Note: the PDK is modified. The flow below ran on IHP SG13G2 with a modified .lib file, in which the cells' delays, pin capacitances and power were randomly rescaled. The results are therefore not those of the original IHP SG13G2. The other PDK files (.lef, .gds, wire RC) are unchanged.

`src/rtl/md_pkg.sv`:
```
// rtl/md_pkg.sv - MD handshake opcodes, debug state codes and default latencies
package md_pkg;

  localparam logic [2:0] MDOP_MULT  = 3'b000;
  localparam logic [2:0] MDOP_MULTU = 3'b001;
  localparam logic [2:0] MDOP_DIV   = 3'b010;
  localparam logic [2:0] MDOP_DIVU  = 3'b011;
  localparam logic [2:0] MDOP_MTHI  = 3'b100;
  localparam logic [2:0] MDOP_MTLO  = 3'b101;
  localparam logic [2:0] MDOP_IDLE  = 3'b110;

  localparam int MULT_CYCLES_DEF = 5;
  localparam int DIV_CYCLES_DEF  = 10;

  typedef enum logic [1:0] {
    MD_ST_IDLE     = 2'b00,
    MD_ST_MUL_WAIT = 2'b01,
    MD_ST_DIV_WAIT = 2'b10
  } md_state_e;

  // Ops 000..011 start a timed operation; 100/101 are immediate HI/LO writes.
  function automatic logic is_start_op(input logic [2:0] op);
    return (op[2] == 1'b0);
  endfunction

endpackage

```
`src/rtl/md_shadow_cnt.sv`:
```
// rtl/md_shadow_cnt.sv - shadow Busy countdown and sticky Busy-mismatch flag
module md_shadow_cnt #(
  parameter int CW = 4
) (
  input  logic          clk,
  input  logic          reset,
  input  logic          i_load,
  input  logic [CW-1:0] i_load_val,
  input  logic          i_exp_busy,
  input  logic          i_md_busy,
  output logic          o_last,
  output logic          o_proto_err
);

  logic [CW-1:0] r_cnt;
  logic          r_proto_err;

  always_ff @(posedge clk) begin
    if (reset) begin
      r_cnt       <= '0;
      r_proto_err <= 1'b0;
    end else begin
      if (i_load) begin
        r_cnt <= i_load_val;
      end else if (r_cnt != '0) begin
        r_cnt <= r_cnt - CW'(1);
      end
      r_proto_err <= r_proto_err | (i_md_busy ^ i_exp_busy);
    end
  end

  assign o_last      = (r_cnt == CW'(1));
  assign o_proto_err = r_proto_err;

endmodule

```
`src/rtl/md_issue_ctrl.sv`:
```
// rtl/md_issue_ctrl.sv - E-stage initiator for the MD unit Start/MDOp/Busy handshake
module md_issue_ctrl
  import md_pkg::*;
#(
  parameter int MULT_CYCLES = MULT_CYCLES_DEF,
  parameter int DIV_CYCLES  = DIV_CYCLES_DEF
) (
  input  logic        clk,
  input  logic        reset,
  input  logic        d_md_cls,
  input  logic        e_md_vld,
  input  logic [2:0]  e_md_op,
  input  logic [31:0] e_srca,
  input  logic [31:0] e_srcb,
  input  logic        e_cancel,
  input  logic        md_busy,
  output logic        md_start,
  output logic [2:0]  md_op,
  output logic [31:0] md_srca,
  output logic [31:0] md_srcb,
  output logic        stall_d,
  output logic [1:0]  md_state,
  output logic        proto_err
);

  localparam int MAXC = (MULT_CYCLES > DIV_CYCLES) ? MULT_CYCLES : DIV_CYCLES;
  localparam int CW   = $clog2(MAXC + 1);

  md_state_e     r_state;
  md_state_e     w_state_nxt;
  logic          w_iss;
  logic          w_exp_busy;
  logic          w_last;
  logic          w_load;
  logic [CW-1:0] w_load_val;

  // Gating by IDLE keeps an mthi/mtlo away from a busy unit even if stall_d were bypassed.
  assign w_iss      = e_md_vld & ~e_cancel & (r_state == MD_ST_IDLE);
  assign w_exp_busy = (r_state != MD_ST_IDLE);

  always_ff @(posedge clk) begin
    if (reset) begin
      r_state <= MD_ST_IDLE;
    end else begin
      r_state <= w_state_nxt;
    end
  end

  always_comb begin
    md_start    = 1'b0;
    md_op       = MDOP_IDLE;
    w_state_nxt = r_state;
    w_load      = 1'b0;
    w_load_val  = '0;
    case (r_state)
      MD_ST_IDLE: begin
        if (w_iss) begin
          if (is_start_op(e_md_op)) begin
            md_start = 1'b1;
            md_op    = e_md_op;
            w_load   = 1'b1;
            if (e_md_op[1]) begin
              w_state_nxt = MD_ST_DIV_WAIT;
              w_load_val  = CW'(DIV_CYCLES);
            end else begin
              w_state_nxt = MD_ST_MUL_WAIT;
              w_load_val  = CW'(MULT_CYCLES);
            end
          end else if ((e_md_op == MDOP_MTHI) || (e_md_op == MDOP_MTLO)) begin
            md_op = e_md_op;
          end
        end
      end
      MD_ST_MUL_WAIT, MD_ST_DIV_WAIT: begin
        if (w_last) begin
          w_state_nxt = MD_ST_IDLE;
        end
      end
      default: w_state_nxt = MD_ST_IDLE;
    endcase
  end

  md_shadow_cnt #(
    .CW(CW)
  ) u_shadow_cnt (
    .clk        (clk),
    .reset      (reset),
    .i_load     (w_load),
    .i_load_val (w_load_val),
    .i_exp_busy (w_exp_busy),
    .i_md_busy  (md_busy),
    .o_last     (w_last),
    .o_proto_err(proto_err)
  );

  // Start-cycle term covers the edge before the unit raises Busy.
  assign stall_d  = d_md_cls & (md_start | w_exp_busy | md_busy);
  assign md_srca  = e_srca;
  assign md_srcb  = e_srcb;
  assign md_state = r_state;

endmodule

```
`config.mk`:
```
export PLATFORM = ihp-sg13g2
export DESIGN_NAME = md_issue_ctrl
export DESIGN_NICKNAME = d
export VERILOG_FILES = /design/src/rtl/md_pkg.sv /design/src/rtl/md_shadow_cnt.sv /design/src/rtl/md_issue_ctrl.sv
export SDC_FILE = /design/constraint.sdc
export NUM_CORES = 1
export LEC_CHECK = 0
export BUFFER_PORTS_ARGS = -buffer_cell sg13g2_buf_2
export CORE_MARGIN = 22
export CORE_UTILIZATION = 29
export CTS_BUF_LIST = sg13g2_buf_4 sg13g2_buf_8
export CTS_CLUSTER_SIZE = 4
export DETAILED_ROUTE_END_ITERATION = 8
export GPL_TIMING_DRIVEN = 0
export LIB_FILES = /design/modified/sg13g2_stdcell_typ_1p20V_25C.lib
export PLACE_DENSITY_LB_ADDON = 0.08
export SLEW_MARGIN = 40
export SYNTH_ARGS = -nofsm -noshare
export SYNTH_HDL_FRONTEND = slang
export SYNTH_HIERARCHICAL = 1
export SYNTH_SLANG_ARGS = --single-unit
```
`constraint.sdc`:
```
create_clock -name clk -period 0.85 [get_ports clk]
set_input_delay 0 -clock clk [delete_from_list [all_inputs] [get_ports clk]]
set_output_delay 0 -clock clk [all_outputs]
set_load 0.01 [all_outputs]
```
`ihp-sg13g2_excerpts/config.mk`:
```
# Excerpt of ihp-sg13g2/config.mk
# The design's config.mk overrides what is set with ?=.
export DONT_USE_CELLS += \
sg13g2_lgcp_1 \
sg13g2_sighold \
sg13g2_slgcp_1 \
sg13g2_dfrbp_2
export IO_PLACER_V ?= Metal2
export IO_PLACER_H ?= Metal3
export CORE_MARGIN ?= 17.5
export PLACE_DENSITY ?= 0.65
export MIN_ROUTING_LAYER    ?= Metal2
export MAX_ROUTING_LAYER    ?= Metal5
```
`ihp-sg13g2_excerpts/tech.lef`:
```
# Excerpt of ihp-sg13g2/lef/sg13g2_tech.lef
LAYER Metal1
  TYPE ROUTING ;
  DIRECTION HORIZONTAL ;
  PITCH 0.42 ;
  WIDTH 0.16 ;
END Metal1
LAYER Metal2
  TYPE ROUTING ;
  DIRECTION VERTICAL ;
  PITCH 0.48 ;
  WIDTH 0.20 ;
END Metal2
LAYER Metal3
  TYPE ROUTING ;
  DIRECTION HORIZONTAL ;
  PITCH 0.42 ;
  WIDTH 0.20 ;
END Metal3
LAYER Metal4
  TYPE ROUTING ;
  DIRECTION VERTICAL ;
  PITCH 0.48 ;
  WIDTH 0.20 ;
END Metal4
LAYER Metal5
  TYPE ROUTING ;
  DIRECTION HORIZONTAL ;
  PITCH 0.42 ;
  WIDTH 0.20 ;
END Metal5
# Excerpt of ihp-sg13g2/lef/sg13g2_stdcell.lef
SITE CoreSite
  CLASS CORE ;
  SIZE 0.48 BY 3.78 ;
END CoreSite
```
`ihp-sg13g2_excerpts/setRC.tcl`:
```
# Excerpt of ihp-sg13g2/setRC.tcl
# kohm/um and pF/um, for estimates until the routed wires are extracted.
set_layer_rc -layer Metal2 -resistance 2.53519E-03 -capacitance 1.69121E-04
set_layer_rc -layer Metal3 -resistance 1.54329E-03 -capacitance 1.82832E-04
set_layer_rc -layer Metal4 -resistance 6.31424E-04 -capacitance 1.66454E-04
set_layer_rc -layer Metal5 -resistance 6.84051E-04 -capacitance 8.57431E-05
set_wire_rc -signal -resistance 2.07259E-03 -capacitance 1.73072E-04
set_wire_rc -clock -resistance 2.48603E-03 -capacitance 1.44812E-04
```
`ihp-sg13g2_excerpts/modified/cells.lib`:
```
/* modified .lib: these are not the original PDK's values */
/* Excerpt of the modified library that the flow read. It holds, for a selection of cell families,
   the type with the most total area after synthesis (run 1). Some cells of the worst setup path
   after synthesis (run 1) are included. Some of that path's arcs have their delay table, with only
   the index points near the path's slews and loads. Where several tables fit an arc's edges, the
   slowest sets its delay; tables that set no delay on this path are left out. The other tables are
   samples, cut to their first index points. Everything else is left out. */
/* /design/modified/sg13g2_stdcell_typ_1p20V_25C.lib (modified) */
library (sg13g2_stdcell_typ_1p20V_25C) {
  delay_model : table_lookup;
  capacitive_load_unit (1,pf);
  leakage_power_unit : "1pW";
  time_unit : "1ns";
  voltage_unit : "1V";
  nom_voltage : 1.2;
  power_lut_template (POWER_7x7ds1) {
    variable_1 : input_transition_time;
    variable_2 : total_output_net_capacitance;
  }
  lu_table_template (TIMING_DELAY_7x7ds1) {
    variable_1 : input_net_transition;
    variable_2 : total_output_net_capacitance;
  }
  power_lut_template (passive_POWER_7x1ds1) {
    variable_1 : input_transition_time;
  }
  cell (sg13g2_a21oi_1) {
    area : 9.072;
    cell_leakage_power : 61.8176;
    pin (Y) {
      direction : "output";
      function : "!((A1*A2)+B1)";
      timing () {
        related_pin : "A1";
        timing_sense : negative_unate;
        timing_type : combinational;
        cell_rise (TIMING_DELAY_7x7ds1) {
          index_1 ("0.0186, 0.0966, 0.174");
          index_2 ("0.001, 0.0234");
          values ( \
            "0.0318989, 0.121518", \
            "0.0494005, 0.14359", \
            "0.0589809, 0.162147" \
          );
        }
      }
      internal_power () {
        related_pin : "B1";
        rise_power (POWER_7x7ds1) {
          index_1 ("0.0186, 0.0966, 0.174");
          index_2 ("0.001, 0.0234");
          values ( \
            "0.00224888, 0.00269757", \
            "0.00218927, 0.00244801", \
            "0.00234369, 0.00237125" \
          );
        }
      }
    }
    pin (A1) {
      direction : "input";
      capacitance : 0.00256183;
    }
    pin (A2) {
      direction : "input";
      capacitance : 0.00259207;
    }
    pin (B1) {
      direction : "input";
      capacitance : 0.00244655;
    }
  }
  cell (sg13g2_and4_1) {
    area : 14.5152;
    cell_leakage_power : 116.97;
    pin (X) {
      direction : "output";
      function : "(A*B*C*D)";
      timing () {
        related_pin : "A";
        timing_sense : positive_unate;
        timing_type : combinational;
        cell_rise (TIMING_DELAY_7x7ds1) {
          index_1 ("0.0186, 0.0966, 0.174");
          index_2 ("0.001, 0.0234, 0.039");
          values ( \
            "0.0705455, 0.121923, 0.150175", \
            "0.0891932, 0.140996, 0.169198", \
            "0.104423, 0.156795, 0.185185" \
          );
        }
      }
    }
    pin (A) {
      direction : "input";
      capacitance : 0.00196691;
    }
    pin (B) {
      direction : "input";
      capacitance : 0.00207151;
    }
    pin (C) {
      direction : "input";
      capacitance : 0.00206769;
    }
    pin (D) {
      direction : "input";
      capacitance : 0.00207429;
    }
  }
  cell (sg13g2_buf_1) {
    area : 7.2576;
    cell_leakage_power : 72.8092;
    pin (X) {
      direction : "output";
      function : "A";
      timing () {
        related_pin : "A";
        timing_sense : positive_unate;
        timing_type : combinational;
        cell_rise (TIMING_DELAY_7x7ds1) {
          index_1 ("0.0186, 0.0966, 0.174");
          index_2 ("0.001, 0.0234");
          values ( \
            "0.0332996, 0.0772611", \
            "0.0555928, 0.0999828", \
            "0.069538, 0.114422" \
          );
        }
      }
      internal_power () {
        related_pin : "A";
        rise_power (POWER_7x7ds1) {
          index_1 ("0.0186, 0.0966, 0.174");
          index_2 ("0.001, 0.0234, 0.039");
          values ( \
            "0.00977166, 0.0104728, 0.0104548", \
            "0.00930762, 0.00988228, 0.0100136", \
            "0.00937258, 0.00979414, 0.00980888" \
          );
        }
      }
    }
    pin (A) {
      direction : "input";
      capacitance : 0.00224076;
    }
  }
  cell (sg13g2_dfrbpq_1) {
    area : 48.9888;
    cell_leakage_power : 188.891;
    pin (Q) {
      direction : "output";
      function : "IQ";
      timing () {
        related_pin : "CLK";
        timing_sense : non_unate;
        timing_type : rising_edge;
        cell_fall (TIMING_DELAY_7x7ds1) {
          index_1 ("0.0186, 0.0966");
          index_2 ("0.001, 0.0234");
          values ( \
            "0.132685, 0.179841", \
            "0.165029, 0.212294" \
          );
        }
      }
    }
    pin (CLK) {
      direction : "input";
      capacitance : 0.0026035;
      internal_power () {
        rise_power (passive_POWER_7x1ds1) {
          index_1 ("0.0186, 0.0966");
          values ( \
            "0.0160179, 0.0154577" \
          );
        }
      }
    }
    pin (D) {
      direction : "input";
      capacitance : 0.00133444;
    }
    pin (RESET_B) {
      direction : "input";
      capacitance : 0.00478146;
    }
    ff (IQ,IQN) {
      clear : "RESET_B'";
      clocked_on : "CLK";
      next_state : "D";
    }
  }
  cell (sg13g2_inv_1) {
    area : 5.4432;
    cell_leakage_power : 34.0217;
    pin (Y) {
      direction : "output";
      function : "!(A)";
      timing () {
        related_pin : "A";
        timing_sense : negative_unate;
        timing_type : combinational;
        cell_rise (TIMING_DELAY_7x7ds1) {
          index_1 ("0.0186, 0.0966");
          index_2 ("0.001, 0.0234");
          values ( \
            "0.013984, 0.0577299", \
            "0.0270867, 0.0866177" \
          );
        }
      }
    }
    pin (A) {
      direction : "input";
      capacitance : 0.00278143;
    }
  }
  cell (sg13g2_nand2_1) {
    area : 7.2576;
    cell_leakage_power : 45.4975;
    pin (Y) {
      direction : "output";
      function : "!(A*B)";
      timing () {
        related_pin : "A";
        timing_sense : negative_unate;
        timing_type : combinational;
        cell_fall (TIMING_DELAY_7x7ds1) {
          index_1 ("0.174, 0.3294");
          index_2 ("0.001, 0.0234");
          values ( \
            "0.0644572, 0.197174", \
            "0.0816673, 0.252012" \
          );
        }
      }
    }
    pin (A) {
      direction : "input";
      capacitance : 0.0023376;
    }
    pin (B) {
      direction : "input";
      capacitance : 0.00241228;
    }
  }
  cell (sg13g2_nor2_1) {
    area : 7.2576;
    cell_leakage_power : 61.3634;
    pin (Y) {
      direction : "output";
      function : "!(A+B)";
      timing () {
        related_pin : "B";
        timing_sense : negative_unate;
        timing_type : combinational;
        cell_rise (TIMING_DELAY_7x7ds1) {
          index_1 ("0.0186, 0.0966");
          index_2 ("0.001, 0.0234, 0.039, 0.0648");
          values ( \
            "0.0219751, 0.104088, 0.159946, 0.251833", \
            "0.0361573, 0.125977, 0.181896, 0.274138" \
          );
        }
      }
    }
    pin (A) {
      direction : "input";
      capacitance : 0.00285824;
    }
    pin (B) {
      direction : "input";
      capacitance : 0.00274392;
    }
  }
  cell (sg13g2_nor2_2) {
    area : 10.8864;
    pin (Y) {
      direction : "output";
      function : "!(A+B)";
      timing () {
        related_pin : "A";
        timing_sense : negative_unate;
        timing_type : combinational;
        cell_rise (TIMING_DELAY_7x7ds1) {
          index_1 ("0.0186, 0.0966");
          index_2 ("0.001, 0.0234, 0.039");
          values ( \
            "0.0244247, 0.0658459, 0.0939672", \
            "0.0388914, 0.0848768, 0.113492" \
          );
        }
      }
    }
    pin (A) {
      direction : "input";
      capacitance : 0.00545512;
    }
    pin (B) {
      direction : "input";
      capacitance : 0.00526806;
    }
  }
  cell (sg13g2_nor2b_1) {
    area : 9.072;
    pin (Y) {
      direction : "output";
      function : "!(A+!B_N)";
      timing () {
        related_pin : "B_N";
        timing_sense : positive_unate;
        timing_type : combinational;
        cell_rise (TIMING_DELAY_7x7ds1) {
          index_1 ("0.0186, 0.0966, 0.174");
          index_2 ("0.001, 0.0234");
          values ( \
            "0.0445722, 0.125983", \
            "0.065366, 0.146931", \
            "0.0787332, 0.16041" \
          );
        }
      }
    }
    pin (A) {
      direction : "input";
      capacitance : 0.00274807;
    }
    pin (B_N) {
      direction : "input";
      capacitance : 0.00212997;
    }
  }
  cell (sg13g2_o21ai_1) {
    area : 9.072;
    cell_leakage_power : 62.0536;
    pin (Y) {
      direction : "output";
      function : "!((A1+A2)*B1)";
      timing () {
        related_pin : "B1";
        timing_sense : negative_unate;
        timing_type : combinational;
        when : "(!A1 * A2)";
        cell_rise (TIMING_DELAY_7x7ds1) {
          index_1 ("0.0186, 0.0966");
          index_2 ("0.001, 0.0234, 0.039");
          values ( \
            "0.0180858, 0.0716655, 0.107744", \
            "0.0344945, 0.101607, 0.13847" \
          );
        }
      }
    }
    pin (A1) {
      direction : "input";
      capacitance : 0.00269724;
    }
    pin (A2) {
      direction : "input";
      capacitance : 0.00267248;
    }
    pin (B1) {
      direction : "input";
      capacitance : 0.0025677;
    }
  }
  cell (sg13g2_or4_1) {
    area : 14.5152;
    cell_leakage_power : 54.608;
    pin (X) {
      direction : "output";
      function : "(A+B+C+D)";
      timing () {
        related_pin : "A";
        timing_sense : positive_unate;
        timing_type : combinational;
        cell_rise (TIMING_DELAY_7x7ds1) {
          index_1 ("0.0186, 0.0966");
          index_2 ("0.001, 0.0234, 0.039");
          values ( \
            "0.041881, 0.0850584, 0.112453", \
            "0.0685906, 0.111673, 0.139077" \
          );
        }
      }
    }
    pin (A) {
      direction : "input";
      capacitance : 0.00251021;
    }
    pin (B) {
      direction : "input";
      capacitance : 0.00242224;
    }
    pin (C) {
      direction : "input";
      capacitance : 0.00239046;
    }
    pin (D) {
      direction : "input";
      capacitance : 0.00231082;
    }
  }
  cell (sg13g2_tiehi) {
    area : 7.2576;
    cell_leakage_power : 26.7104;
    pin (L_HI) {
      direction : "output";
      function : "1";
    }
  }
  cell (sg13g2_xnor2_1) {
    area : 14.5152;
    cell_leakage_power : 70.1161;
    pin (Y) {
      direction : "output";
      function : "!(A^B)";
      timing () {
        related_pin : "A";
        timing_sense : non_unate;
        timing_type : combinational;
        cell_rise (TIMING_DELAY_7x7ds1) {
          index_1 ("0.0186, 0.0966, 0.174");
          index_2 ("0.001, 0.0234");
          values ( \
            "0.028286, 0.0969358", \
            "0.0426077, 0.113663", \
            "0.0515045, 0.128111" \
          );
        }
      }
    }
    pin (A) {
      direction : "input";
      capacitance : 0.00455365;
    }
    pin (B) {
      direction : "input";
      capacitance : 0.00412153;
    }
  }
}
```
The following results are with the modified .lib, not the original.
# [Word-level counts from Yosys, hierarchy flattened]
# Cells that the tools add are included.
[classes] div_mod_pow=0 bitwise=8 multipliers=0 shifts=0 mux=18 magnitude_cmp=0 add_sub_neg=1 n_reduce_logical=7 n_eq_ne=8
[op_table] op="$mux 4" n=6
[op_table] op="$mux 2" n=5
[op_table] op="$mux 3" n=3
[op_table] op="$eq 3x3->1 const B" n=2
[op_table] op="$eq 4x1->1 const B" n=1
[op_table] op="$ne 2x2->1 const B" n=2
[op_table] op="$pmux 2 s2" n=1
[op_table] op="$reduce_bool 2->1" n=2
[op_table] op="$reduce_bool 4->1" n=1
[op_table] op="$sub 4x1->4 const B" n=1
[op_table] op="$and 1x1->1" n=3
[op_table] op="$mux 1" n=3
[op_table] op="$or 1x1->1" n=3
[op_table] op="$reduce_and 3->1" n=1
[op_table] op="$eq 2x1->1 const B" n=1
[op_table] op="$eq 2x2->1 const B" n=1
[op_table] op="$logic_not 2->1" n=1
[op_table] op="$ne 2x1->1 const B" n=1
[op_table] op="$reduce_or 2->1" n=1
[op_table] op="$logic_or 1x1->1" n=1
[op_table] op="$not 1->1" n=1
[op_table] op="$xor 1x1->1" n=1
[totals] register_bits=7 elab_cells=45 latchBits=0 n_memories=0 input_bits=73 romBits=0 ram_bits=0

# [Longest topological paths before layout]
# Gate-level depths: netlist (run 1).
[logic_depth] depth_word=8 depth_mapped=6

# [Modules after synthesis]
# Netlist (run 1), hierarchy kept.
[modules_own_cells] module="md_issue_ctrl" cells_per_inst=90 n_inst=1 area_per_inst_um2=783.8
[modules_own_cells] module="md_shadow_cnt" cells_per_inst=29 n_inst=1 area_per_inst_um2=469.9

# [Worst setup path before layout (run 1)]
# Ideal clock, no wire load.
[synth_path] kind="flip-flop to flip-flop" startpoint="register r_state[1] (netlist: md_state[1])" endpoint="register u_shadow_cnt.r_cnt[1]" slack_ns=0.166 stages_incl_launch_ff=7 arrival_time_ns=0.583 period_less_slack_ns=0.684 n_path_buf=0 cell_sequence="dfrbpq_1 > nor2_2 > nand2_2 > nor2_1 > nand2_1 > o21ai_1 > nor2b_1"
[synth_via] elab_chain_cells=5 word_cells_on_any_way=8 classes_between="mux: 5; bitwise: 1; reduce/logical: 2"
[synth_rtl] item="start, declared" line_no="md_issue_ctrl.sv:29" source="md_state_e r_state;"
[synth_rtl] item="start signal, assigned" line_no="md_issue_ctrl.sv:45" source="r_state <= w_state_nxt;"
[synth_rtl] item="$logic_not 2->1 *"
[synth_rtl] item="$and 1x1->1" line_no="md_issue_ctrl.sv:38" source="assign w_iss = e_md_vld & ~e_cancel & (r_state == MD_ST_IDLE);"
[synth_rtl] item="$mux 1"
[synth_rtl] item="$mux 1 *"
[synth_rtl] item="named net md_start" line_no="md_issue_ctrl.sv:17" source="output logic md_start,"
[synth_rtl] item="$mux 4 or $reduce_bool 2->1 (tied branches)"
[synth_rtl] item="end signal, assigned" line_no="md_shadow_cnt.sv:24" source="r_cnt <= i_load_val;"
[synth_rtl] item="end signal, assigned" line_no="md_shadow_cnt.sv:26" source="r_cnt <= r_cnt - CW'(1);"
[synth_rtl] item="end, declared" line_no="md_shadow_cnt.sv:15" source="logic [CW-1:0] r_cnt;"
# Mark *: on every way through the listed nets, which the timed path passes. The rest lies on a longest branch.
# A chain may end at the register's enable or synchronous reset.

# [Final worst setup path (run 1)]
[layout_path] startpoint="register r_state[1] (netlist: md_state[1])" endpoint="register u_shadow_cnt.r_cnt[1]"
[layout_via] elab_chain_cells=5 word_cells_on_any_way=8 classes_between="mux: 5; bitwise: 1; reduce/logical: 2"
[layout_rtl] item="$logic_not 2->1 *" line_no="md_issue_ctrl.sv:38, md_issue_ctrl.sv:55"
[layout_rtl] item="$and 1x1->1" line_no="md_issue_ctrl.sv:38"
[layout_rtl] item="$mux 4 or $mux 1 (tied branches)" line_no="md_issue_ctrl.sv:57" source="if (w_iss) begin"
[layout_rtl] item="$mux 4 or $mux 1 (tied branches)" line_no="md_issue_ctrl.sv:55" source="case (r_state)"
[layout_rtl] item="$mux 4 or $reduce_bool 2->1 (tied branches)"
# Mark *: on every way between the ends. The rest lies on a longest branch, timed or not.

# [Use of the excerpt's cells after synthesis (run 1)]
[synth_cells_by_type] cell="buf_1" n=64 total_area_um2=464.5
[synth_cells_by_type] cell="dfrbpq_1" n=7 total_area_um2=342.9
[synth_cells_by_type] cell="a21oi_1" n=5 total_area_um2=45.4
[synth_cells_by_type] cell="inv_1" n=7 total_area_um2=38.1
[synth_cells_by_type] cell="nor2_1" n=5 total_area_um2=36.3
[synth_cells_by_type] cell="o21ai_1" n=4 total_area_um2=36.3
[synth_cells_by_type] cell="or4_1" n=2 total_area_um2=29.0
[synth_cells_by_type] cell="nor2b_1" n=3 total_area_um2=27.2
[synth_cells_by_type] cell="nand2_1" n=3 total_area_um2=21.8
[synth_cells_by_type] cell="and4_1" n=1 total_area_um2=14.5
[synth_cells_by_type] cell="tiehi" n=2 total_area_um2=14.5
[synth_cells_by_type] cell="xnor2_1" n=1 total_area_um2=14.5
[synth_cells_by_type] cell="nor2_2" n=1 total_area_um2=10.9
[synth_cells_by_type] cell="other types (13)" n=14 total_area_um2=157.8
[synth_cells_by_type] cell="all cells" n=119 total_area_um2=1253.7

# [Cell delays on the worst setup path before layout (run 1)]
# Ideal clock, no wire load.
[synth_path_start] kind="flip-flop to flip-flop" launch_clock_arrival_ns=0.0000
[synth_path_arcs] cell="dfrbpq_1" pins="CLK to Q" edges="rise to fall" in_slew_ns=0.0000 load_cap_pF=0.0203 arc_delay_ns=0.1656
[synth_path_arcs] cell="nor2_2" pins="A to Y" edges="fall to rise" in_slew_ns=0.0601 load_cap_pF=0.0119 arc_delay_ns=0.0534
[synth_path_arcs] cell="nand2_2" pins="A to Y" edges="rise to fall" in_slew_ns=0.0445 load_cap_pF=0.0123 arc_delay_ns=0.0600
[synth_path_arcs] cell="nor2_1" pins="B to Y" edges="fall to rise" in_slew_ns=0.0515 load_cap_pF=0.0335 arc_delay_ns=0.1495
[synth_path_arcs] cell="nand2_1" pins="A to Y" edges="rise to fall" in_slew_ns=0.1790 load_cap_pF=0.0025 arc_delay_ns=0.0740
[synth_path_arcs] cell="o21ai_1" pins="B1 to Y" edges="fall to rise" in_slew_ns=0.0540 load_cap_pF=0.0022 arc_delay_ns=0.0286
[synth_path_arcs] cell="nor2b_1" pins="B_N to Y" edges="rise to rise" in_slew_ns=0.0429 load_cap_pF=0.0013 arc_delay_ns=0.0522
[synth_capture] arrival_time_ns=0.5834 required_time_ns=0.7495 slack_ns=0.1661

The following results are with the modified .lib, not the original.
==> results.md, run 1 <==
- The number of buffers and inverters on the critical path is 1.
- The worst register-to-register path has a depth of 7.
- The maximum fanout count along the critical path is 8.
- Each instance of the synthesized netlist takes up on average 10.5 um^2.
- The count of cells along the worst hold path is 3.
- The floorplan step defined a die boundary enclosing 0.0120 mm^2.
- The data required time at the worst endpoint is 0.86 ns.
- The die is 110 um wide.
- Wires add up to 6.01 mm.
- The per-cell routed wire length is 28.6 um.
- The setup path with the least slack is of type reg2reg.
- Counting flops and latches in the post-synthesis netlist gives 7.
- The deepest clock path buffer count is 2.
- The first detailed-routing pass took 4 iterations.
- STA classifies the critical path endpoint as a flip-flop.
- The number of antenna violations at the first check in global routing is 0.
- The gate count after technology mapping is 119.
- The Metal4 usage is 0%.
- The critical path goes through nor2_2, nand2_2, nor2_1, buf_1, nand2_1, o21ai_1, nor2b_1.
- Clock latency on the worst-skew pair, taken at its later pin, is 0.11 ns.
- Counting the fill cells in the layout gives 274.
- The number of distinct library cells after synthesis is 26.
- The starting density of the core is 29.9%.
- Across all setup checks in the final design, the least slack found is 0.121 ns.
- The count of standard-cell rows is 17.
- In the routed layout, each cell is associated on average with a via count of 4.06.
- The design draws 0.00180 W.
- Static timing analysis puts the maximum clock frequency at 1.37 GHz.
- Setup repair after global routing left no endpoint under its margin.
- The number of buffers added on ports is 80.
- Routability-driven placement finished with a final weighted congestion of 0.678.
- The total number of clock tree sinks is 7.
- Data arrives at the worst endpoint at 0.74 ns.
- The die height is 110 um.
- The overall track demand over capacity in global routing is 6.85%.
- The Metal3 track demand over resource in global routing is 10.8%.
- For this design the ratio of total power to cell area is 862 mW/mm^2.
- After clock tree synthesis, the clock-pin slew on the worst setup and hold paths is 0.02 ns.
- The remaining max-slew budget at the tightest pin is 95.5%.
- The number of hold-slack violations in the final timing report was 0.
- For this run, global-route usage on Metal2 was measured as 17.4%.
- The leftover overflow at the end of global routing is 0.
- Entering global routing, the biggest net connects 9 pins.
- The time the final worst path needs with I/O delays and setup is 0.729 ns.
- The most used routing layer is Metal2.
- The Yosys step of the flow raised 4 warnings.
- For this run, the share of the core covered by cells in the final layout is 49.8%.
- The root buffer cell chosen for the clock tree is buf_4.
- The worst vdd rail ir drop is 6240 uV.
- Buffers inserted during clock tree synthesis total 3.
- The first global-routing pass estimated 8.27 mm of wire.
- After routing, the total negative slack on setup checks comes to 0 ns.
- The actual slew at the worst max-slew pin is 0.114 ns.
- STA classifies the critical path startpoint as a flip-flop.
- Summed over all cells, the static leakage comes to 70.4 nW.
- The post-route clock skew is 0.00239 ns.
- The placeable core region is 0.00419 mm^2.
- In this run the count of I/O pins placed on the die edge is 145.
- The cell with the largest stage delay on the worst path is dfrbpq_1.
- Relative to the synthesized area, the layout overhead comes to 66.6%.
- The number of failing setup endpoints in the final timing report is 0.
- The half-perimeter wire length after placement is 5.63 mm.
- The number of gates given a new drive strength after cts is 0.
- The number of global-route vias before repair was 919.
- The number of max-slew violations in the final report is 0.
- In this design, the stage delay of the slowest critical-path cell is 0.17 ns.
- TritonCTS built the clock tree.
- The share of synthesized area occupied by flip-flops and latches is 27.4%.
- The cell family with the largest share of critical-path delay is simple AND/OR/NAND/NOR gates.
- The starting DRC count in detailed routing is 20.
- The pre-CTS setup slack is 0.123 ns.
- The layout cell share with drive strength beyond 1 is 41.4%.
- The antenna diode count is 0.
- The total number of nets in the final design is 284.
- The share of the clock period used by the worst path is 85.8%.
- The tightest min-delay check is of the in2reg type.
- The run finished with clean final reports.
- The total via count in the routed design is 853.
- The post-synth design cell area is 0.00125 mm^2.
- The reg-to-reg setup timing slack is 0.12 ns.
- The final antenna-violating net count is 0.
- The total of hold buffers inserted after clock tree synthesis is 1.
- The flow inserted 0 tap cells.
- Counting buffers and inverters, the worst setup path is 7 cells deep.
- The count of unresolved DRC violations after routing is 0.
- The count of buffers added by post-CTS timing repair for setup is 0.
- In this run the number of H-tree levels came out at 1.
- The max-fanout violation count is 0.
- Max-cap violations in this run came to 0.
-- synthesized netlist by cell type (all sizes together) --
master | n | share of area (%)
a21oi | 5 | 3.6
nor2 | 6 | 3.8
a22oi | 1 | 0.87
or2 | 2 | 1.4
buf | 64 | 37
inv | 7 | 3.0
nor4 | 1 | 0.87
nand3 | 1 | 0.72
or3 | 2 | 2.2
o21ai | 4 | 2.9
and4 | 1 | 1.2
nand3b | 1 | 1.0
xor2 | 1 | 1.2
a21o | 1 | 1.0
tiehi | 2 | 1.2
nand2b | 1 | 0.72
dfrbpq | 7 | 27
nor3 | 1 | 0.72
nand2 | 4 | 2.6
xnor2 | 1 | 1.2
or4 | 2 | 2.3
nor2b | 4 | 3.2
-- layout make-up --
cell class | count | area, um^2 | share of cell area [%]
multi-input cells | 39 | 394 | 18.9
flip-flops and latches | 7 | 343 | 16.4
clock buffers | 3 | 43.5 | 2.09
repair buffers | 82 | 749 | 35.9
inverters | 7 | 38.1 | 1.82
tie cells | 7 | 50.8 | 2.43
plain buffers | 64 | 464 | 22.2
clock inverters | 1 | 5.44 | 0.261
-- worst paths after layout --
| kind | startpoint | to |
|---|---|---|
| setup / recovery | md_state[1]$_SDFFE_PP0P_ | u_shadow_cnt/r_cnt[1]$_SDFFE_PP0P_ |
| hold / removal | md_busy | u_shadow_cnt/o_proto_err$_SDFF_PP0_ |
| setup reg to reg | md_state[1]$_SDFFE_PP0P_ | u_shadow_cnt/r_cnt[1]$_SDFFE_PP0P_ |
| hold reg to reg | u_shadow_cnt/o_proto_err$_SDFF_PP0_ | u_shadow_cnt/o_proto_err$_SDFF_PP0_ |
-- metal layers --
metal   vias up  wire, um
Metal1      491         -
Metal2      356      3330
Metal3        6      2640
Metal4        0        40
Metal5        -         0
-- cells by family after synthesis --
kind of cell	count (synthesis)	share of synthesized area [%]
simple gates	26	20.7
flops	7	27.4
buf+inv	71	40.1
xor+xnor	2	2.32
compound gates	11	8.39
other cells	2	1.16
-- report_power, final --
group          switching, W  internal (W)  total [W]
clock network     0.0000802      0.000225   0.000305
registers         0.0000492      0.000796   0.000845
logic              0.000200      0.000451   0.000650
total              0.000329       0.00147    0.00180
-- worst reg2reg max path: stages (launching register included) --
cell and delay, ns:
dfrbpq_1 0.17, nor2_2 0.06, nand2_2 0.07, nor2_1 0.08, buf_1 0.11, nand2_1 0.06
o21ai_1 0.03, nor2b_1 0.05
-- per-stage QoR --
| step | cells | instance area, um^2 | hold slack [ns] |
|---|---|---|---|
| 2_1_floorplan | 124 | 1290 | 0.0402 |
| 3_3_place_gp | 204 | 2020 | 0.0820 |
| 3_5_place_dp | 205 | 2020 | 0.0817 |
| 4_1_cts | 210 | 2090 | 0.0336 |
| 5_1_grt | 210 | 2090 | 0.0415 |
| 6_report | 210 | 2090 | 0.0345 |
-- state kept, by name (all words and copies together), names as in the netlist --
name	cells
md_state	2
u_shadow_cnt/r_cnt	4
u_shadow_cnt/o_proto_err	1
-- layout by cell type (no fill, tap or decap), types with 2 or more instances in the layout --
master,n
tiehi,7
inv_1,8
o21ai_1,4
nor2b_1,3
or4_1,2
a21oi_1,5
nor2_1,5
buf_2,80
buf_1,65
nand2_1,3
or2_1,2
dfrbpq_1,7
buf_4,3
Note: power is estimated with default switching activity, not from simulation.
==> run 2, diff against run 1 <==
- CORE_ASPECT_RATIO: not set -> 0.9
The following results are with the modified .lib, not the original.
==> run 2 against run 1 <==
Against the previous run:
- flip-flop and latch count is the same
- hold slack lost 0.0012 ns
- total power grew 0.39%
- cell count is the same
- sequential share of layout area is the same
- maximum frequency shrank 1.7%
- clock-buffer cell count is the same
- global-route usage is essentially flat
- first-iteration DRC count grew 5.0%
- core utilization grew 0.17 points
- via count grew 1.8%
- critical path type unchanged
- largest cell class unchanged
==> results.md, run 2 (synthesized netlist as in run 1, its figures left out) <==
- The leftover overflow at the end of global routing is 0 (unchanged).
- The cell with the largest stage delay on the worst path is dfrbpq_1.
- The number of hold-slack violations in the final timing report is 0 (unchanged).
- The starting DRC count in detailed routing was 21 (+5.0%).
- The nature of the critical path endpoint is a flip-flop.
- The post-route worst hold slack is 0.0332 ns (-0.00124 ns).
- Setup repair after global routing left no endpoint under its margin.
- The fraction of power spent switching nets came to 18.6% (+0.31 points).
- The number of antenna violations at the first check in global routing is 0 (unchanged).
- The number of H-tree levels is 1 (unchanged).
- The Metal2 routed wirelength after detailed routing is 3.10 mm (-7.0%).
- In this run the clock root is driven by a buf_4.
- The number of max-capacitance violations reported came to 0 (unchanged).
- The reg-to-reg setup timing slack is 0.11 ns (about the same).
- The Metal3 wire length is 2.85 mm (+7.9%).
- The power density over the cells is 865 mW/mm^2 (+0.39%).
- The max-fanout violation count is 0 (unchanged).
- The final standard cell count with taps included and fillers excluded was 210 (unchanged).
- The clock-pin transition on the worst setup and hold timing paths came to 0.02 ns (about the same).
- The share of power burned in registers is 46.6% (-0.3 points).
- The number of tapcells came to 0 (unchanged).
- The worst vdd rail ir drop was 4420 uV (-29%).
- The share of the clock period used by the worst path is 87.3% (+1.5 points).
- The number of detailed-routing iterations run before antenna repair is 4 (unchanged).
- The layout cell share with drive strength beyond 1 is 41.4% (unchanged).
- The most common library cell in the layout ignoring fill and taps is buf_2.
- The count of unresolved DRC violations after routing was 0 (unchanged).
- The actual slew at the worst max-slew pin was 0.115 ns (+0.00165 ns).
- The number of I/O pins is 145 (unchanged).
- TritonCTS built the clock tree.
- The source-to-sink clock delay at the later pin of the worst-skew pair came to 0.11 ns (about the same).
- The count of standard-cell rows is 16 (-1).
- The internal power is 0.00147 W (about the same).
- The critical path is of the reg2reg type.
- The total number of nets in the final design is 284 (unchanged).
- The number of buffers created by CTS is 3 (unchanged).
- The final antenna-violating net count was 0 (unchanged).
- The overall track demand over capacity in global routing is 6.85% (about the same).
- The flip-flop count of the largest register after layout is 4 (unchanged).
- The leakage dissipation was 70.4 nW (about the same).
- The number of buffers added on ports was 80 (unchanged).
- u_shadow_cnt/r_cnt holds more flip-flops than any other register.
- The critical path goes through nor2_2, nand2_2, nor2_1, buf_1, nand2_1, o21ai_1, nor2b_1.
- The number of max-slew violations in the final report is 0 (unchanged).
- The maximum fanout count along the critical path is 8 (unchanged).
- The maximum clock rate is 1.35 GHz (-1.7%).
- The average vias per placed instance is 4.13 (+1.8%).
- The data required time at the worst endpoint is 0.85 ns (about the same).
- The half-perimeter wire length after placement was 5.57 mm (-0.91%).
- The logic gate share of total power is 36.4% (+0.3 points).
- The pin count of the biggest net entering global routing is 9 (unchanged).
- The final weighted congestion in routability-driven placement is 0.667 (-1.7%).
- The worst path arrival time came to 0.75 ns (about the same).
- The post-route clock skew is 0.00175 ns (-0.000640 ns).
- The wire length of the first global-routing pass is 8.13 mm (-1.7%).
- The number of failing setup endpoints in the final timing report is 0 (unchanged).
- The per-cell routed wire length is 28.4 um (-0.82%).
- The total negative slack for setup checks is 0 ns (unchanged).
- The die area is 0.0121 mm^2 (about the same).
- The starting density of the core is 30.0% (+0.10 points).
- The total Metal4 wirelength after detailed routing is 15 um (-63%).
- The instance count after placement with tap cells included is 205 (unchanged).
- The antenna diode count is 0 (unchanged).
- The flow ran to the end, and the final reports show no timing, DRC or antenna violations.
- The power share of the clock group was 17.0% (about the same).
- The placeable core region came to 0.00418 mm^2 (-0.35%).
- The top cell types in the final layout, fill and taps aside, are buf_2 (80), buf_1 (65), inv_1 (8).
- The total via count in the routed design came to 868 (+1.8%).
- The overall routed net length is 5.96 mm (-0.82%).
- The area growth from synthesis to layout is 66.6% (unchanged).
- The net switching power figure came to 0.000336 W (+2.1%).
- The number of global-route vias before repair is 945 (+2.8%).
- The deepest clock path buffer count is 2 (unchanged).
- The stage delay of the slowest cell on the critical path is 0.17 ns (about the same).
- STA classifies the critical path startpoint as a flip-flop.
- The time the final worst path needs with I/O delays and setup is 0.742 ns (+0.0129 ns).
- The chip width is 113 um (+3.2%).
- The min-delay analysis places its worst path in the category in2reg.
- The remaining max-slew budget at the tightest pin was 95.4% (about the same).
- The total number of clock tree sinks came to 7 (unchanged).
- The die height is 106 um (-3.1%).
[run 2: critical path, delay by kind of cell, from the launching register on]
family	cells	cell delay, ns
compound gates	1	0.03
simple gates	5	0.34
flops	1	0.17
buf+inv	1	0.10
[run 2: path summary, 6_finish.rpt]
path | start | to | cells past startpoint
setup reg to reg | md_state[1]$_SDFFE_PP0P_ | u_shadow_cnt/r_cnt[1]$_SDFFE_PP0P_ | 7
hold / removal | md_busy | u_shadow_cnt/o_proto_err$_SDFF_PP0_ | 3
setup / recovery | md_state[1]$_SDFFE_PP0P_ | u_shadow_cnt/r_cnt[1]$_SDFFE_PP0P_ | 7
hold reg to reg | u_shadow_cnt/o_proto_err$_SDFF_PP0_ | u_shadow_cnt/o_proto_err$_SDFF_PP0_ | 2
[run 2: metal layers]
layer	part of all wire (%)	vias to the layer above	global-route usage, %
Metal5	0	-	0
Metal4	0.25	0	0.0826
Metal3	48	4	11.6
Metal2	52	372	16.3
Metal1	-	492	-
[run 2: repair_timing]
action                    4_1_cts  5_1_grt
setup buffers                   0        0
hold buffers                    1        0
resized for setup               0        0
hold endpoints to repair        2        0
[run 2: final cells by class]
class                      instances  area, um^2
tie                                7        50.8
multi-input combinational         39         394
buffer                            64         464
inverter                           7        38.1
sequential                         7         343
fill                             268        2090
clock buffer                       3        43.5
timing repair buffer              82         749
clock inverter                     1        5.44
[run 2: per-stage QoR]
step | total power [W] | util, % | cell area, um^2 | worst slack [ns]
after floorplan | 0.00124 | - | 1290 | 0.166
after global routing | 0.00189 | 50.0 | 2090 | 0.0198
after detailed placement | 0.00150 | 48.4 | 2020 | 0.114
final | 0.00181 | 50.0 | 2090 | 0.108
after CTS | 0.00182 | 50.0 | 2090 | 0.0919
after global placement | 0.00149 | 48.2 | 2020 | 0.107
[run 2: power by group through the flow]
stage          sequential [W]  combinational [W]  clock (W)
6_report             0.000842           0.000658   0.000307
5_1_grt              0.000848           0.000705   0.000332
4_1_cts              0.000840           0.000662   0.000314
3_5_place_dp         0.000846           0.000654          0
3_3_place_gp         0.000845           0.000649          0
2_1_floorplan        0.000837           0.000404          0
==> run 3, diff against run 2 <==
- CORE_ASPECT_RATIO: 0.9 -> not set
- HOLD_SLACK_MARGIN: not set -> 0.03
- SYNTH_HIERARCHICAL: 1 -> not set
The following results are with the modified .lib, not the original.
==> run 3 against run 2 <==
Against the previous run:
- global-route usage rose by 0.32 points
- flip-flop and latch count did not move
- critical path depth fell by 3
- wire length rose by 3.0%
==> results.md, run 3 <==
- The run finished with clean final reports.
- The number of detailed-routing iterations run before antenna repair is 4 (unchanged).
- The share of the clock period used by the worst path came to 79.4% (-7.9 points).
- The power share of the clock group is 21.5% (+4.5 points).
- The count of unresolved DRC violations after routing came to 0 (unchanged).
- Leaving out fill and tap cells, the most frequent cells in the layout are buf_2 (80), buf_1 (64), dfrbpq_1 (7), tiehi (7), inv_1 (5).
- The total negative slack for setup checks is 0 ns (unchanged).
- The final antenna-violating net count was 0 (unchanged).
- The area growth from synthesis to layout is 69.2%.
- The primary flip-flop cell chosen by synthesis mapping is dfrbpq_1.
- The simple-gate share of the synthesized area is 19.9% (-0.78 points).
- The worst path arrival time is 0.68 ns (-0.07 ns).
- The die height is 109 um (+2.6%).
- The total number of clock tree sinks was 7 (unchanged).
- The biggest area consumer among synthesized cells is buf_1.
- The deepest clock path buffer count came to 2 (unchanged).
- The post-route clock skew is 0.000569 ns (-0.00118 ns).
- The commonest cells after synthesis are buf_1 (64), dfrbpq_1 (7).
- The worst vdd rail ir drop is 13000 uV (+190%).
- The share of power burned in registers was 48.0% (+1.4 points).
- The net switching power figure is 0.000236 W (-30%).
- The placeable core region came to 0.00416 mm^2 (-0.39%).
- The final worst-path setup slack is 0.175 ns (+0.0670 ns).
- The starting DRC count in detailed routing came to 34 (+62%).
- The clock-pin transition on the worst setup and hold timing paths is 0.02 ns (about the same).
- The share of cell area taken by muxes after synthesis is 1.47% (+1.5 points).
- The chip width was 109 um (-3.7%).
- The pre-CTS setup slack is 0.293 ns (+0.179 ns).
- The maximum fanout count along the critical path is 5 (-3).
- The number of max-capacitance violations reported is 0 (unchanged).
- The most used standard cell by instance count after synthesis is buf_1.
- The wire length of the first global-routing pass is 8.48 mm (+4.3%).
- The worst setup path is launched from a flip-flop.
- The number of cell instances on the worst register-to-register path was 4 (-3).
- The die area was 0.0119 mm^2 (-1.2%).
- The layout cell share with drive strength beyond 1 was 42.2% (+0.80 points).
- The count of standard-cell rows was 17 (+1).
- The classification of the worst-slack hold path is in2reg.
- The tree is rooted in a buf_4.
- The number of global-route vias before repair is 951 (+0.63%).
- The compound-cell area share of the yosys netlist is 8.55% (+0.16 points).
- The post-synth design cell area is 0.00123 mm^2 (-1.9%).
- The number of buffers added on ports is 80 (unchanged).
- The class of the most critical setup path is reg2reg.
- The overall track demand over capacity in global routing is 7.17% (+0.32 points).
- The actual slew at the worst max-slew pin is 0.137 ns (+0.0212 ns).
- The time the final worst path needs with I/O delays and setup was 0.675 ns (-0.0670 ns).
- The total of hold buffers inserted after clock tree synthesis came to 2 (+1).
- The half-perimeter wire length after placement is 5.86 mm (+5.1%).
- The max-fanout violation count came to 0 (unchanged).
- The total via count in the routed design is 871 (+0.35%).
- The total number of nets in the final design was 280 (-1.4%).
- The remaining max-slew budget at the tightest pin is 94.6% (-0.85 points).
- The internal power is 0.00120 W (-19%).
- The source-to-sink clock delay at the later pin of the worst-skew pair came to 0.11 ns (about the same).
- The starting density of the core is 29.5% (-0.45 points).
- The worst hold path terminates at u_shadow_cnt.r_cnt[1]$_SDFFE_PP0P_.
- The flip-flop count of the largest register after layout is 4 (unchanged).
- The number of H-tree levels came to 1 (unchanged).
- The logic gate share of total power is 30.5% (-5.9 points).
- By area the synthesized netlist is led by buf_1 (38%), dfrbpq_1 (28%), nand2b_1 (2.9%).
- The power density over the cells is 689 mW/mm^2 (-20%).
- The number of distinct library cells after synthesis was 25 (-3.8%).
- The share of the synthesized netlist area taken by xor and xnor gates is 1.18% (-1.1 points).
- The largest family of logic cells by synthesized area is buffers and inverters.
- The antenna diode count is 0 (unchanged).
- The count of buffers added by post-CTS timing repair for setup came to 0 (unchanged).
- The overall routed net length is 6.14 mm (+3.0%).
- Setup repair after global routing left no endpoint under its margin.
- The reg-to-reg setup timing slack is 0.18 ns (+0.07 ns).
- The launch point of the worst hold path is e_md_op[2].
- The final weighted congestion in routability-driven placement came to 0.743 (+11%).
- The average cell area after synthesis is 10.8 um^2 (+2.4%).
- The share of synthesized area occupied by flip-flops and latches is 27.9% (+0.52 points).
- The per-cell routed wire length is 29.8 um (+5.0%).
- The register with the highest flop count is u_shadow_cnt.r_cnt.
- The number of buffers created by CTS was 3 (unchanged).
- The number of gates given a new drive strength after cts is 0 (unchanged).
- The pin count of the biggest net entering global routing was 9 (unchanged).
- The worst register-to-register path begins at md_state[0]$_SDFFE_PP0P_.
- The worst reg2reg path endpoint is u_shadow_cnt.o_proto_err$_SDFF_PP0_.
- The average vias per placed instance came to 4.23 (+2.3%).
- The gate count after technology mapping is 114 (-4.2%).
- The data required time at the worst endpoint came to 0.86 ns (about the same).
- The fraction of power spent switching nets is 16.5% (-2.1 points).
- The share of Yosys cell area claimed by the top area cell type is 37.8% (+0.71 points).
- STA classifies the critical path endpoint as a flip-flop.
- The number of antenna violations at the first check in global routing came to 0 (unchanged).
- The total of warnings raised by yosys came to 1 (-3).
- The TritonCTS clock tree is built.
- The number of I/O pins is 145 (unchanged).
- The leakage dissipation was 70.0 nW (-0.58%).
- The leftover overflow at the end of global routing is 0 (unchanged).
- The post-route worst hold slack is 0.0442 ns (+0.0110 ns).
- The number of hold-slack violations in the final timing report is 0 (unchanged).
- The number of failing setup endpoints in the final timing report is 0 (unchanged).
- The count of cells along the worst hold path is 3 (unchanged).
- The library cell used most frequently in the layout, excluding fill and tap cells, is buf_2.
- The number of storage elements in the synthesis netlist is 7 (unchanged).
- The maximum clock rate was 1.48 GHz (+9.9%).
- The total power came to 0.00143 W (-21%).
- The number of tapcells is 0 (unchanged).
- The number of max-slew violations in the final report is 0 (unchanged).
[run 3: cell count changes after synthesis, moves of 2 or more]
cell and delta:
inv_1 -3, nand2b_1 +3, a21oi_1 -2, a221oi_1 +2, and2_1 +2, nand2_1 -2
nand4_1 +2, or4_1 -2
[run 3: metrics by stage]
step / instance area (um^2) / cells / util, %
after global placement: 2000 / 200 / 48.0
after CTS: 2080 / 206 / 50.0
after global routing: 2080 / 206 / 50.0
final: 2080 / 206 / 50.0
after detailed placement: 2000 / 200 / 48.0
after floorplan: 1270 / 120 / -
[run 3: area by class of cell]
class,count,area [um^2]
Fill cell,267,2080
Timing Repair Buffer,82,758
Buffer,64,464
Multi-Input combinational cell,37,383
Sequential cell,7,343
Tie cell,7,50.8
Clock buffer,3,43.5
Inverter,5,32.7
Clock inverter,1,5.44
[run 3: layer usage]
metal	routed length (um)	share of wire, %	vias up	GRT usage [%]
Metal5	0	0	-	0
Metal4	27	0.44	0	0
Metal3	3320	54	12	13.4
Metal2	2800	46	375	15.5
Metal1	-	-	484	-
[run 3: cell families (layout without fill, tap and decap cells)]
group	Yosys count	count (layout)
AO/OA/AOI/OAI	10	10
XOR/XNOR	1	1
other	1	7
buffers and inverters	69	155
flip-flops	7	7
multiplexers	1	1
AND/OR/NAND/NOR	25	25
[run 3: power by group through the flow]
stage	clock network (W)	logic, W	registers, W
2_1_floorplan	0	0.000200	0.000692
3_3_place_gp	0	0.000425	0.000692
3_5_place_dp	0	0.000426	0.000693
4_1_cts	0.000319	0.000440	0.000689
5_1_grt	0.000339	0.000465	0.000690
6_report	0.000308	0.000437	0.000688
[run 3: worst max-delay path by stage]
stage | start | endpoint | slack [ns] | cells after the start
finish | md_state[0]$_SDFFE_PP0P_ | u_shadow_cnt.o_proto_err$_SDFF_PP0_ | 0.18 | 4
floorplan | md_state[0]$_SDFFE_PP0P_ | u_shadow_cnt.r_cnt[2]$_SDFFE_PP0P_ | 0.31 | 4
global placement | md_state[0]$_SDFFE_PP0P_ | u_shadow_cnt.r_cnt[2]$_SDFFE_PP0P_ | 0.30 | 4
CTS | md_state[0]$_SDFFE_PP0P_ | u_shadow_cnt.o_proto_err$_SDFF_PP0_ | 0.18 | 4
global route | md_state[0]$_SDFFE_PP0P_ | u_shadow_cnt.o_proto_err$_SDFF_PP0_ | 0.15 | 4
detailed placement | md_state[0]$_SDFFE_PP0P_ | u_shadow_cnt.r_cnt[1]$_SDFFE_PP0P_ | 0.29 | 4
[run 3: worst max-delay path, cell delays in order (launching register included)]
cell and delay [ns]:
dfrbpq_1 0.17, or2_1 0.08, xnor2_1 0.04, a21oi_1 0.04
dlygate4sd3_1 0.24
